===== config.mk =====
export PLATFORM = asap7
export DESIGN_NAME = id_ex_stage
export DESIGN_NICKNAME = d
export VERILOG_FILES = /design/src/rtl/id_ex_stage.sv
export SDC_FILE = /design/constraint.sdc
export NUM_CORES = 1
export LEC_CHECK = 0
export BUFFER_PORTS_ARGS = -buffer_cell BUFx4_ASAP7_75t_R
export CELL_PAD_IN_SITES_DETAIL_PLACEMENT = 1
export CELL_PAD_IN_SITES_GLOBAL_PLACEMENT = 1
export CORE_MARGIN = 1.5
export CORE_UTILIZATION = 38
export CORNER = WC
export CTS_CLUSTER_DIAMETER = 25
export DETAILED_ROUTE_END_ITERATION = 12
export PLACE_DENSITY_LB_ADDON = 0.1
export SYNTH_ARGS = -nofsm -noshare
export SYNTH_HDL_FRONTEND = slang
export SYNTH_SLANG_ARGS = --single-unit

===== constraint.sdc =====
# times in ps, capacitances in fF
create_clock -name clk_i -period 590 [get_ports clk_i]
set_clock_uncertainty 10 [all_clocks]
set_input_delay 147.5 -clock clk_i [delete_from_list [all_inputs] [get_ports clk_i]]
set_output_delay 147.5 -clock clk_i [all_outputs]
set_load 2 [all_outputs]

===== src/rtl/id_ex_stage.sv =====
// id_ex_stage
//
// ID/EX pipeline register sitting directly after the register file. Each
// cycle it captures the decoded operands, register indices, immediate and
// control bundle and presents them to EX. It detects load-use hazards and
// asks upstream to stall while it inserts a bubble. It also honours an
// EX-side hold and a branch/jump flush, and keeps saturating debug
// counters for stall and flush events.
//
// Ports
//   clk_i            clock, all state changes on the rising edge
//   rst_i            synchronous active-low reset (0 = reset)
//   id_valid_i       ID stage holds a real instruction
//   id_pc_i          PC of the ID instruction
//   id_rs1_i/rs2_i   source register indices
//   id_use_rs1_i/2   instruction really reads rs1/rs2
//   id_rd_i          destination register index
//   id_rdata1_i/2_i  register-file read data
//   id_imm_i         sign-extended immediate
//   id_ctrl_i        control bundle {regwrite, memread, memwrite, memtoreg,
//                    alusrc, branch, jump, aluop[2:0]}
//   ex_hold_i        EX cannot accept a new instruction this cycle
//   flush_i          taken branch/jump resolved in EX, squash ID
//   ex_*_o           registered copies presented to EX
//   stall_up_o       hold PC and IF/ID this cycle
//   stall_cnt_o      saturating count of load-use stall cycles
//   flush_cnt_o      saturating count of flushes
module id_ex_stage #(
  parameter int XLEN   = 32,
  parameter int RA_W   = 5,
  parameter int CTRL_W = 10,
  parameter int CNT_W  = 16
) (
  input  logic              clk_i,
  input  logic              rst_i,
  input  logic              id_valid_i,
  input  logic [XLEN-1:0]   id_pc_i,
  input  logic [RA_W-1:0]   id_rs1_i,
  input  logic [RA_W-1:0]   id_rs2_i,
  input  logic              id_use_rs1_i,
  input  logic              id_use_rs2_i,
  input  logic [RA_W-1:0]   id_rd_i,
  input  logic [XLEN-1:0]   id_rdata1_i,
  input  logic [XLEN-1:0]   id_rdata2_i,
  input  logic [XLEN-1:0]   id_imm_i,
  input  logic [CTRL_W-1:0] id_ctrl_i,
  input  logic              ex_hold_i,
  input  logic              flush_i,
  output logic              ex_valid_o,
  output logic [XLEN-1:0]   ex_pc_o,
  output logic [RA_W-1:0]   ex_rs1_o,
  output logic [RA_W-1:0]   ex_rs2_o,
  output logic [RA_W-1:0]   ex_rd_o,
  output logic [XLEN-1:0]   ex_rdata1_o,
  output logic [XLEN-1:0]   ex_rdata2_o,
  output logic [XLEN-1:0]   ex_imm_o,
  output logic [CTRL_W-1:0] ex_ctrl_o,
  output logic              stall_up_o,
  output logic [CNT_W-1:0]  stall_cnt_o,
  output logic [CNT_W-1:0]  flush_cnt_o
);

  // memread is the second-highest bit of the control bundle
  localparam int CtrlMemRead = CTRL_W - 2;
  localparam logic [CNT_W-1:0] CntOne = CNT_W'(1);
  localparam logic [CNT_W-1:0] CntMax = '1;

  logic              exValid_q,  exValid_d;
  logic [XLEN-1:0]   exPc_q,     exPc_d;
  logic [RA_W-1:0]   exRs1_q,    exRs1_d;
  logic [RA_W-1:0]   exRs2_q,    exRs2_d;
  logic [RA_W-1:0]   exRd_q,     exRd_d;
  logic [XLEN-1:0]   exRdata1_q, exRdata1_d;
  logic [XLEN-1:0]   exRdata2_q, exRdata2_d;
  logic [XLEN-1:0]   exImm_q,    exImm_d;
  logic [CTRL_W-1:0] exCtrl_q,   exCtrl_d;
  logic [CNT_W-1:0]  stallCnt_q, stallCnt_d;
  logic [CNT_W-1:0]  flushCnt_q, flushCnt_d;

  logic loadUse;
  logic rs1Match;
  logic rs2Match;

  // A load whose destination is x0 never produces a hazard.
  assign rs1Match = id_use_rs1_i && (id_rs1_i == exRd_q);
  assign rs2Match = id_use_rs2_i && (id_rs2_i == exRd_q);
  assign loadUse  = exValid_q && exCtrl_q[CtrlMemRead] && (exRd_q != '0) &&
                    (rs1Match || rs2Match) && id_valid_i;

  // A flush squashes the ID instruction, so there is nothing left to hold.
  assign stall_up_o = (loadUse || ex_hold_i) && !flush_i;

  // Next-state selection in priority order: flush, EX hold, load-use
  // bubble, normal capture.
  always_comb begin
    exValid_d  = exValid_q;
    exPc_d     = exPc_q;
    exRs1_d    = exRs1_q;
    exRs2_d    = exRs2_q;
    exRd_d     = exRd_q;
    exRdata1_d = exRdata1_q;
    exRdata2_d = exRdata2_q;
    exImm_d    = exImm_q;
    exCtrl_d   = exCtrl_q;
    stallCnt_d = stallCnt_q;
    flushCnt_d = flushCnt_q;

    if (flush_i) begin
      exValid_d  = 1'b0;
      exPc_d     = '0;
      exRs1_d    = '0;
      exRs2_d    = '0;
      exRd_d     = '0;
      exRdata1_d = '0;
      exRdata2_d = '0;
      exImm_d    = '0;
      exCtrl_d   = '0;
      if (flushCnt_q != CntMax) flushCnt_d = flushCnt_q + CntOne;
    end else if (ex_hold_i) begin
      // EX registers stay frozen, but a pending hazard still costs a cycle.
      if (loadUse && (stallCnt_q != CntMax)) stallCnt_d = stallCnt_q + CntOne;
    end else if (loadUse) begin
      exValid_d  = 1'b0;
      exPc_d     = '0;
      exRs1_d    = '0;
      exRs2_d    = '0;
      exRd_d     = '0;
      exRdata1_d = '0;
      exRdata2_d = '0;
      exImm_d    = '0;
      exCtrl_d   = '0;
      if (stallCnt_q != CntMax) stallCnt_d = stallCnt_q + CntOne;
    end else begin
      exValid_d  = id_valid_i;
      exPc_d     = id_pc_i;
      exRs1_d    = id_rs1_i;
      exRs2_d    = id_rs2_i;
      exRd_d     = id_rd_i;
      exRdata1_d = id_rdata1_i;
      exRdata2_d = id_rdata2_i;
      exImm_d    = id_imm_i;
      // Invalid slots carry no control so EX sees a clean bubble.
      exCtrl_d   = id_valid_i ? id_ctrl_i : '0;
    end
  end

  always_ff @(posedge clk_i) begin
    if (!rst_i) begin
      exValid_q  <= 1'b0;
      exPc_q     <= '0;
      exRs1_q    <= '0;
      exRs2_q    <= '0;
      exRd_q     <= '0;
      exRdata1_q <= '0;
      exRdata2_q <= '0;
      exImm_q    <= '0;
      exCtrl_q   <= '0;
      stallCnt_q <= '0;
      flushCnt_q <= '0;
    end else begin
      exValid_q  <= exValid_d;
      exPc_q     <= exPc_d;
      exRs1_q    <= exRs1_d;
      exRs2_q    <= exRs2_d;
      exRd_q     <= exRd_d;
      exRdata1_q <= exRdata1_d;
      exRdata2_q <= exRdata2_d;
      exImm_q    <= exImm_d;
      exCtrl_q   <= exCtrl_d;
      stallCnt_q <= stallCnt_d;
      flushCnt_q <= flushCnt_d;
    end
  end

  assign ex_valid_o  = exValid_q;
  assign ex_pc_o     = exPc_q;
  assign ex_rs1_o    = exRs1_q;
  assign ex_rs2_o    = exRs2_q;
  assign ex_rd_o     = exRd_q;
  assign ex_rdata1_o = exRdata1_q;
  assign ex_rdata2_o = exRdata2_q;
  assign ex_imm_o    = exImm_q;
  assign ex_ctrl_o   = exCtrl_q;
  assign stall_cnt_o = stallCnt_q;
  assign flush_cnt_o = flushCnt_q;

endmodule


==> flow_metrics.py, run 1 <==
metrics = {
    "run_status": {
        "outcome": "finished with violations",
        "failed_checks": "max-slew violations, negative setup slack",
    },
    "power": {
        "power_per_cell_area_nw_per_um2": 4440,
        "clockPowerShare_pct": 41.1,
        "switching_share_pct": 24.2,
        "comb_power_share_pct": 11.1,
        "power.ir.vdd_worst_v": 0.00188,
        "share_seq_of_total_power_pct": 47.8,
        "leakage_nw": 2200,
        "cellInternalPower_w": 0.000484,
        "p_total_w": 0.000641,
        "power_spent_charging_and_discharging_nets_w": 0.000155,
    },
    "floorplan": {
        "floorplan_core_area_um2": 294,
        "floorplan.die_area_um2": 413,
        "die_w_um": 20.3,
        "num_rows": 63,
        "dieHeight_um": 20.3,
        "top_level_ports": 347,
        "starting_utilization_of_the_core_area_pct": 38.8,
    },
    "clock_network": {
        "worst_skew_pair.late_latency_ps": 128,
        "h-tree-depth": 4,
        "cts_tree": "done",
        "clockBufferDepth": 2,
        "cts_made_buffers": 17,
        "clock-sinks": 186,
        "clk_transition_reported_paths_ps": 30,
        "clock_tree.root_cell": "BUFx4",
    },
    "cells_and_area": {
        "multi_input_comb_area_um2": 33.3,
        "layout.cells.non_filler": 1196,
        "layout.cells.most_common": "BUFx4",
        "design.final.nets": 1217,
        "mostFrequentLayoutCells": "BUFx4, INVx1, DFFHQNx1, AO32x1, AND3x1",
        "fill_cells": 1881,
        "register_area_um2": 54.2,
        "n_antenna_cell": 0,
        "syn_to_final_growth_pct": 26.8,
        "fin_util_pct": 49.1,
        "final_layout_size_suffix_gt1_share_pct": 42.0,
    },
    "timing": {
        "rsz0062_at_grt": "true",
        "timing.hold.ws_ps": 49.6,
        "final_max_tran_viols": 67,
        "report.final.setup_viol": 1,
        "layout_min_cycle_time_ps": 626,
        "fmaxAchievable_mhz": 1600,
        "max_slew_margin_pct": -20.2,
        "post-route-period-util_pct": 106,
        "final_critical_path_setup_slack_ps": -35.6,
        "report.final.hold_viol_count": 0,
        "worst-slew-pin-transition_ps": 385,
    },
    "synthesis": {
        "synth.cell_area_um2": 114,
        "synth_seq_area_share_pct": 47.6,
        "synth.distinct_cells": 33,
        "yosys_top_cell_by_area": "DFFHQNx1",
        "netlist_top_cells_area": "DFFHQNx1, AO32x1, BUFx2, INVx1, BUFx3",
        "synth_area_per_cell_um2": 0.129,
        "synth_seq_cells": 186,
        "yosys_warnings": 1,
        "yosysTopAreaCellShare_pct": 47.6,
        "synth_nets": 1044,
        "post_synth_inst_count": 884,
    },
    "setup_path": {
        "rr_startpoint": "ex_rd_o[1]$_SDFFE_PP0N_",
        "critical_path_arrival_ps": 468,
        "cp_data_required_time_ps": 433,
        "register_to_register_setup_slack_ps": 16,
        "cp_max_fo": 4,
        "startpoint": "ex_rd_o[1]$_SDFFE_PP0N_",
        "rr_endpoint": "ex_rdata2_o[31]$_SDFFE_PP0N_",
        "startpoint_type": "flop",
        "timing.setup.critical_path_class": "reg -> out",
        "worst_setup_path_end_kind": "output port",
        "timing.reg2reg.worst_path_depth": 9,
    },
    "placed_design": {
        "gpl.final_weighted_congestion": 0.566,
        "number_of_cells_after_detailed_placement": 1160,
        "dp_hpwl_um": 2330,
        "portBuffers": 346,
        "post-place-ws_ps": 2.75,
    },
    "global_routing": {
        "grt_overflow": 0,
        "grt_start_max_net_pins": 107,
        "grt_pass1_vias": 7631,
        "grt_first_pass_wirelength_um": 4470,
        "global_route.usage.total_pct": 8.74,
    },
    "worst_hold_path": {
        "hold_path_end": "ex_rdata1_o[26]$_SDFFE_PP0N_",
        "worstHoldPathCells": 2,
        "hp-start": "id_rdata1_i[26]",
        "worst_hold_path_type": "in -> reg",
    },
    "routing": {
        "route.antenna.remaining_nets": 0,
        "drt-wirelength-per-cell_um": 2.56,
        "vias": 8282,
        "dr.pass1.iters": 4,
        "via_per_inst": 6.92,
        "drt-total-wl_um": 3060,
        "route.detailed.drc": 0,
        "first_iter_violations": 203,
    },
    "job": {
        "drv.max_cap_violation_count": 0,
    },
}
==> state kept, by name, indices dropped and copies added, names as in the netlist <==
| register | count |
|---|---|
| ex_ctrl_o | 10 |
| ex_imm_o | 32 |
| ex_pc_o | 32 |
| ex_rd_o | 5 |
| ex_rdata1_o | 32 |
| ex_rdata2_o | 32 |
| ex_rs1_o | 5 |
| ex_rs2_o | 5 |
| ex_valid_o | 1 |
| flush_cnt_o | 16 |
| stall_cnt_o | 16 |
==> critical path, stage by stage (launching register included) <==
cell and delay [ps]:
DFFHQNx1 108, XOR2x2 62, AND4x1 42, AO32x2 50, NAND2x2 18, AOI21x1 28, BUFx6f 31
==> routing by layer <==
layer	vias up	routed length, um	part of all wire (%)	GRT usage (%)
M5	2	221	7.2	4.12
M7	-	0	0	0
M1	3167	-	-	-
M6	0	0	0	0
M3	577	1160	38	13.7
M2	4352	1150	37	18.3
M4	184	528	17	7.82
==> Yosys cell counts <==
| library cell | instances |
|---|---|
| INVx2 | 1 |
| OR3x1 | 6 |
| NAND2x1 | 5 |
| DFFHQNx1 | 186 |
| INVx1 | 194 |
| AOI21x1 | 4 |
| NAND3x2 | 1 |
| AND2x2 | 16 |
| XOR2x1 | 2 |
| AND3x1 | 18 |
| NOR2x1 | 5 |
| AND4x1 | 7 |
| BUFx2 | 145 |
| OR5x1 | 6 |
| BUFx3 | 61 |
| NAND2x2 | 1 |
| NAND3x1 | 1 |
| AND5x1 | 1 |
| XNOR2x2 | 8 |
| BUFx12f | 7 |
| OAI21x1 | 8 |
| OR4x1 | 9 |
| AO32x1 | 154 |
| AOI211x1 | 1 |
| XNOR2x1 | 6 |
| OA211x2 | 5 |
| XOR2x2 | 7 |
| BUFx6f | 1 |
| AO21x1 | 5 |
| NOR3x1 | 3 |
| OR2x2 | 3 |
| AO32x2 | 1 |
| OA21x2 | 6 |
==> what timing repair did <==
action                     4_1_cts  5_1_grt
setup endpoints to repair        1        1
pin swaps                        4        5
hold buffers                     0        0
gates resized for setup          2        0
setup buffers                    1        3
==> cell families after synthesis <==
kind of cell           count (synthesis)  synth area share [%]
buffers and inverters                409                  23.2
AO/OA/AOI/OAI                        184                  18.7
flip-flops                           186                  47.6
AND/OR/NAND/NOR                       82                  7.17
XOR/XNOR                              23                  3.34
==> power groups by stage <==
stage | clock network, W | registers, W | logic (W)
6_report | 0.000263 | 0.000307 | 0.0000714
5_1_grt | 0.000276 | 0.000307 | 0.0000747
4_1_cts | 0.000268 | 0.000307 | 0.0000720
3_5_place_dp | 0 | 0.000317 | 0.0000717
3_3_place_gp | 0 | 0.000317 | 0.0000716
2_1_floorplan | 0 | 0.000317 | 0.0000420
==> worst max-delay path by stage <==
stage,end,cells past startpoint
floorplan,ex_imm_o[24]$_SDFFE_PP0N_,10
global placement,ex_imm_o[31]$_SDFFE_PP0N_,8
detailed placement,ex_rd_o[3]$_SDFFE_PP0N_,9
CTS,stall_up_o,6
global route,stall_up_o,6
finish,stall_up_o,6
==> area by class of cell <==
cell class	instances	area share (%)
sequential	186	37.5
timing repair buffer	368	26.0
multi-input combinational	289	23.0
inverter	195	5.91
clock buffer	21	3.16
tap	126	2.54
clock inverter	11	1.79
==> stage by stage <==
step           setup TNS, ps  area (um2)
2_1_floorplan              0         114
5_1_grt                -63.5         144
6_report               -35.6         144
3_5_place_dp               0         137
4_1_cts                -45.8         144
3_3_place_gp               0         137
Power figures use the tool's default switching activity.
==> run 2, diff against run 1 <==
--- a/config.mk
+++ b/config.mk
@@ -8,3 +8,3 @@
 export BUFFER_PORTS_ARGS = -buffer_cell BUFx4_ASAP7_75t_R
-export CELL_PAD_IN_SITES_DETAIL_PLACEMENT = 1
+export CELL_PAD_IN_SITES_DETAIL_PLACEMENT = 0
 export CELL_PAD_IN_SITES_GLOBAL_PLACEMENT = 1
--- a/constraint.sdc
+++ b/constraint.sdc
@@ -5,2 +5,2 @@
 set_output_delay 147.5 -clock clk_i [all_outputs]
-set_load 2 [all_outputs]
+set_load 0.5 [all_outputs]
==> run 2 against run 1 <==
The flow finishes with violations (negative setup slack); register-to-register slack improved by 22 ps; core utilization about the same; first-iteration DRC count decreased by 20%; setup slack improved by 5.4 ps; via count decreased by 2.1%; global-route usage decreased by 0.36 points; wire length decreased by 3.2%; combinational power decreased by 5.6%; fmax increased by 0.87%; non-clock buffer count unchanged; cell area about the same; cell count about the same.
==> flow_metrics.py, run 2 (synthesized netlist as in run 1, its figures left out) <==
metrics = {
    "setup_path": {
        "worst_path_max_delay_cell": "DFFHQNx1",
        "crit_path_cell_trace": "XOR2x2 > AND4x1 > AO32x2 > NAND2x2 > AOI21x1 > BUFx4f",
        "rr_startpoint": "ex_rd_o[1]$_SDFFE_PP0N_",
        "cp_data_required_time_ps": 433,
        "startpoint_type": "flop",
        "timing.reg2reg.worst_path_depth": 8,
        "critical_path_arrival_ps": 463,
        "register_to_register_setup_slack_ps": 39,
        "rr_endpoint": "ex_rs1_o[4]$_SDFFE_PP0N_",
        "crit_end": "stall_up_o",
        "timing.setup.critical_path_class": "reg -> out",
        "worst_setup_path_end_kind": "output port",
        "cp_max_fo": 4,
        "startpoint": "ex_rd_o[1]$_SDFFE_PP0N_",
        "worst_path_largest_cell_delay_ps": 109,
    },
    "cells_and_area": {
        "design.final.nets": 1217,
        "final_layout_size_suffix_gt1_share_pct": 41.9,
        "fin_util_pct": 49.1,
        "n_antenna_cell": 0,
        "layout.cells.most_common": "BUFx4",
        "mostFrequentLayoutCells": "BUFx4, INVx1, DFFHQNx1, AO32x1, AND3x1",
        "layout.cells.non_filler": 1195,
        "syn_to_final_growth_pct": 26.7,
    },
    "clock_network": {
        "clk_transition_reported_paths_ps": 31,
        "cts_made_buffers": 17,
        "clock-sinks": 186,
        "clockBufferDepth": 2,
        "h-tree-depth": 4,
        "worst_skew_pair.late_latency_ps": 127,
        "clock_tree.root_cell": "BUFx4",
        "cts_tree": "done",
    },
    "run_status": {
        "outcome": "finished with violations",
        "failed_checks": "negative setup slack",
    },
    "placed_design": {
        "number_of_cells_after_detailed_placement": 1160,
        "portBuffers": 346,
        "dp_hpwl_um": 2240,
        "post-place-ws_ps": 4.98,
        "gpl.final_weighted_congestion": 0.566,
    },
    "routing": {
        "drt-wirelength-per-cell_um": 2.48,
        "dr.pass1.iters": 4,
        "route.antenna.remaining_nets": 0,
        "vias": 8108,
        "via_per_inst": 6.78,
        "route.detailed.drc": 0,
        "first_iter_violations": 162,
        "drt-total-wl_um": 2960,
    },
    "timing": {
        "post-route-period-util_pct": 105,
        "fmaxAchievable_mhz": 1610,
        "final_max_tran_viols": 0,
        "final_critical_path_setup_slack_ps": -30.2,
        "layout_min_cycle_time_ps": 620,
        "worst-slew-pin-transition_ps": 211,
        "rsz0062_at_grt": "true",
        "report.final.setup_viol": 1,
        "report.final.hold_viol_count": 0,
        "max_slew_margin_pct": 33.9,
    },
    "worst_hold_path": {
        "worstHoldPathCells": 2,
        "worst_hold_path_type": "in -> reg",
    },
    "power": {
        "share_seq_of_total_power_pct": 50.3,
        "power_spent_charging_and_discharging_nets_w": 0.000151,
        "cellInternalPower_w": 0.000457,
        "comb_power_share_pct": 11.0,
        "power_per_cell_area_nw_per_um2": 4230,
        "leakage_nw": 2190,
        "p_total_w": 0.000610,
        "clockPowerShare_pct": 38.7,
        "switching_share_pct": 24.7,
        "power.ir.vdd_worst_v": 0.00163,
    },
    "floorplan": {
        "die_w_um": 20.3,
        "dieHeight_um": 20.3,
        "floorplan_core_area_um2": 294,
        "starting_utilization_of_the_core_area_pct": 38.8,
        "top_level_ports": 347,
        "floorplan.die_area_um2": 413,
        "num_rows": 63,
    },
    "global_routing": {
        "grt_pass1_vias": 7457,
        "grt_first_pass_wirelength_um": 4310,
        "grt_overflow": 0,
        "grt_start_max_net_pins": 107,
        "global_route.usage.total_pct": 8.38,
    },
    "job": {
        "drv.max_cap_violation_count": 0,
    },
}
==> run 2: how the worst min path moves through the flow <==
| stage | startpoint | endpoint |
|---|---|---|
| finish | id_imm_i[31] | ex_imm_o[31]$_SDFFE_PP0N_ |
| global route | id_pc_i[11] | ex_pc_o[11]$_SDFFE_PP0N_ |
| CTS | id_pc_i[13] | ex_pc_o[13]$_SDFFE_PP0N_ |
| detailed placement | stall_cnt_o[15]$_SDFFE_PN0P_ | stall_cnt_o[15]$_SDFFE_PN0P_ |
| global placement | stall_cnt_o[15]$_SDFFE_PN0P_ | stall_cnt_o[15]$_SDFFE_PN0P_ |
| floorplan | stall_cnt_o[15]$_SDFFE_PN0P_ | stall_cnt_o[15]$_SDFFE_PN0P_ |
==> run 2: power groups by stage <==
stage	Sequential, W	Combinational (W)	Clock [W]
final	0.000307	0.0000674	0.000236
after global routing	0.000307	0.0000707	0.000249
after CTS	0.000307	0.0000667	0.000240
after detailed placement	0.000317	0.0000665	0
after global placement	0.000317	0.0000667	0
after floorplan	0.000317	0.0000370	0
==> run 2: metal layers <==
layer	vias up	global-route usage (%)	routed length, um
M1	3164	-	-
M2	4145	18.3	1140
M3	623	12.9	1110
M4	174	7.30	508
M5	2	3.56	201
M6	0	0	0
M7	-	0	0
==> run 2: layout make-up <==
class                      instances  area (um2)
fill                            1516         150
clock inverter                    13        2.87
inverter                         195        8.54
multi-input combinational        289        33.3
sequential                       186        54.2
timing repair buffer             368        38.2
tap                              126        3.67
clock buffer                      18        3.57
==> run 2: stage by stage <==
stage	cell area, um2	setup TNS (ps)	hold WS [ps]
CTS	144	-40.4	47.5
detailed placement	137	0	70.7
floorplan	114	0	67.6
global placement	137	0	71.4
finish	144	-30.2	50.3
global route	144	-48.0	40.7
==> run 2: repair_timing <==
action / 4_1_cts / 5_1_grt
setup buffers: 1 / 1
gates resized for setup: 1 / 0
hold endpoints to repair: 0 / 0
setup endpoints to repair: 1 / 1
pin swaps: 4 / 2
hold buffers: 0 / 0
==> run 2: critical path: cells and delay by family, from the launching register on <==
| kind | cells | cell delay, ps |
|---|---|---|
| xor gates and xnor gates | 1 | 63 |
| and+or+nand+nor | 2 | 59 |
| buffers and inverters | 1 | 30 |
| AOI/OAI and AO/OA | 2 | 76 |
| DFF | 1 | 109 |
==> run 3, diff against run 2 <==
- SLEW_MARGIN: unset -> 20
- clock period: 590 -> 620 ps (I/O delays scaled with it)
==> run 3 against run 2 <==
The flow still finishes with violations (negative setup slack); wire length rose by 0.10%; cell area grew 0.26%; largest cell class unchanged; sequential power is 5% lower; sequential share of layout area fell by 0.098 points; global-route usage is essentially flat; clock-buffer cell count increased by 1.
==> flow_metrics.py, run 3 (synthesized netlist as in run 1, its figures left out) <==
metrics = {
    "routing": {
        "via_per_inst": 6.78,
        "route.antenna.remaining_nets": 0,
        "first_iter_violations": 189,
        "drt-wirelength-per-cell_um": 2.49,
        "top_layer_used": "M5",
        "routed-wl-m4_um": 483,
        "vias": 8086,
        "route.detailed.drc": 0,
        "m2_length_um": 1160,
        "dr.pass1.iters": 4,
        "drt-total-wl_um": 2970,
        "m3RoutedLength_um": 1110,
    },
    "setup_path": {
        "cp_data_required_time_ps": 455,
        "rr_endpoint": "ex_rd_o[4]$_SDFFE_PP0N_",
        "worst_path_largest_cell_delay_ps": 107,
        "critical_path_buffer_and_inverter_count": 1,
        "crit_path_cell_trace": "XOR2x2 > AND4x1 > AO32x2 > NAND2x2 > AOI21x1 > BUFx4f",
        "timing.reg2reg.worst_path_depth": 9,
        "timing.setup.critical_path_class": "reg -> out",
        "critical_path_arrival_ps": 462,
        "crit_family": "flip-flops",
        "register_to_register_setup_slack_ps": 67,
        "worst_setup_path_end_kind": "output port",
        "cp_max_fo": 4,
        "worst_path_max_delay_cell": "DFFHQNx1",
        "startpoint_type": "flop",
        "rr_startpoint": "ex_rd_o[1]$_SDFFE_PP0N_",
    },
    "run_status": {
        "outcome": "finished with violations",
        "failed_checks": "negative setup slack",
    },
    "timing": {
        "final_critical_path_setup_slack_ps": -6.91,
        "max_slew_margin_pct": 24.5,
        "final_max_tran_viols": 0,
        "report.final.setup_viol": 1,
        "report.final.hold_viol_count": 0,
        "worst-slew-pin-transition_ps": 242,
        "fmaxAchievable_mhz": 1600,
        "rsz0062_at_grt": "true",
        "post-route-period-util_pct": 101,
        "layout_min_cycle_time_ps": 627,
        "setup_tns_ps": -6.91,
    },
    "worst_hold_path": {
        "worstHoldPathCells": 2,
        "hp-start": "id_pc_i[28]",
        "worst_hold_path_type": "in -> reg",
        "hold_path_end": "ex_pc_o[28]$_SDFFE_PP0N_",
    },
    "placed_design": {
        "gpl.final_weighted_congestion": 0.572,
        "dp_hpwl_um": 2210,
        "placed_area_um2": 136,
        "number_of_cells_after_detailed_placement": 1155,
        "post-place-ws_ps": 20.6,
        "portBuffers": 346,
    },
    "global_routing": {
        "grt_start_max_net_pins": 145,
        "grt_pass1_vias": 7339,
        "grt_first_pass_wirelength_um": 4320,
        "global_route.usage.total_pct": 8.40,
        "grt_overflow": 0,
    },
    "clock_network": {
        "clk_transition_reported_paths_ps": 30,
        "h-tree-depth": 4,
        "cts_tree": "done",
        "clock_tree.root_cell": "BUFx4",
        "clock-sinks": 186,
        "worst_skew_pair.late_latency_ps": 127,
        "cts_made_buffers": 17,
        "clockBufferDepth": 2,
        "cts-hold-fix-buffers": 0,
    },
    "power": {
        "power.ir.vdd_worst_v": 0.00124,
        "power_per_cell_area_nw_per_um2": 4060,
        "leakage_nw": 2200,
    },
    "cells_and_area": {
        "design.final.nets": 1214,
        "mostFrequentLayoutCells": "BUFx4, INVx1, DFFHQNx1, AO32x1, AND3x1",
        "final_layout_size_suffix_gt1_share_pct": 41.8,
        "n_antenna_cell": 0,
        "syn_to_final_growth_pct": 27.0,
        "final_design_area_no_fill_um2": 145,
        "layout.cells.non_filler": 1193,
        "fill_cells": 1513,
        "layout.cells.most_common": "BUFx4",
    },
    "job": {
        "drv.max_cap_violation_count": 0,
    },
    "floorplan": {
        "starting_utilization_of_the_core_area_pct": 38.8,
        "top_level_ports": 347,
        "dieHeight_um": 20.3,
        "die_w_um": 20.3,
        "num_rows": 63,
        "floorplan_core_area_um2": 294,
        "floorplan.die_area_um2": 413,
    },
}
[run 3: worst max path at each step]
stage                                  from                        end  slack, ps  depth (start not counted)
finish              ex_rd_o[1]$_SDFFE_PP0N_                 stall_up_o         -7                          6
global route        ex_rd_o[1]$_SDFFE_PP0N_                 stall_up_o        -28                          6
CTS                 ex_rd_o[3]$_SDFFE_PP0N_                 stall_up_o        -13                          6
detailed placement              id_rs2_i[0]    ex_rd_o[4]$_SDFFE_PP0N_         21                          9
global placement                id_rs1_i[1]   ex_rs2_o[1]$_SDFFE_PP0N_         23                          9
floorplan                       id_rs1_i[1]  ex_imm_o[24]$_SDFFE_PP0N_         73                         10
[run 3: area by class of cell]
| class | instances | area (um2) | share of cell area [%] |
|---|---|---|---|
| inverter | 195 | 8.54 | 5.90 |
| timing repair buffer | 365 | 38.1 | 26.3 |
| sequential | 186 | 54.2 | 37.5 |
| clock inverter | 13 | 3.24 | 2.24 |
| tap | 126 | 3.67 | 2.54 |
| clock buffer | 19 | 3.65 | 2.52 |
| multi-input combinational | 289 | 33.3 | 23.0 |
[run 3: through the flow]
stage               hold WS [ps]  total power (W)  utilization (%)
floorplan                   67.6         0.000337                -
global placement            71.8         0.000365             46.4
detailed placement          72.0         0.000365             46.4
CTS                         54.1         0.000591             48.8
global route                47.1         0.000604             49.2
finish                      58.2         0.000588             49.2
[run 3: worst register-to-register path: stages, from the launching register on]
cell,delay (ps)
DFFHQNx1,107
XOR2x2,56
AND4x1,25
AO32x2,61
NAND2x2,26
BUFx2,36
AND3x1,47
BUFx6f,38
BUFx3,60
AO32x1,60
[run 3: report_power, final]
part	total (W)	switching [W]	internal, W
combinational	0.0000644	0.0000230	0.0000397
clock	0.000232	0.000122	0.000110
sequential	0.000292	0.00000258	0.000289
total	0.000588	0.000148	0.000438
[run 3: timing repair]
action                                 4_1_cts  5_1_grt
endpoints found under the hold margin        0        0
setup buffers                                2        0
pin swaps                                    3        0
cloned                                       0        0
setup endpoints to repair                    1        1
resized for setup                            1        0
[run 3: per-layer routing]
metal  up-vias  GRT usage (%)
M7           -              0
M3         592           12.8
M2        4159           18.8
M6           0              0
M1        3159              -
M5           0           3.90
M4         176           6.71
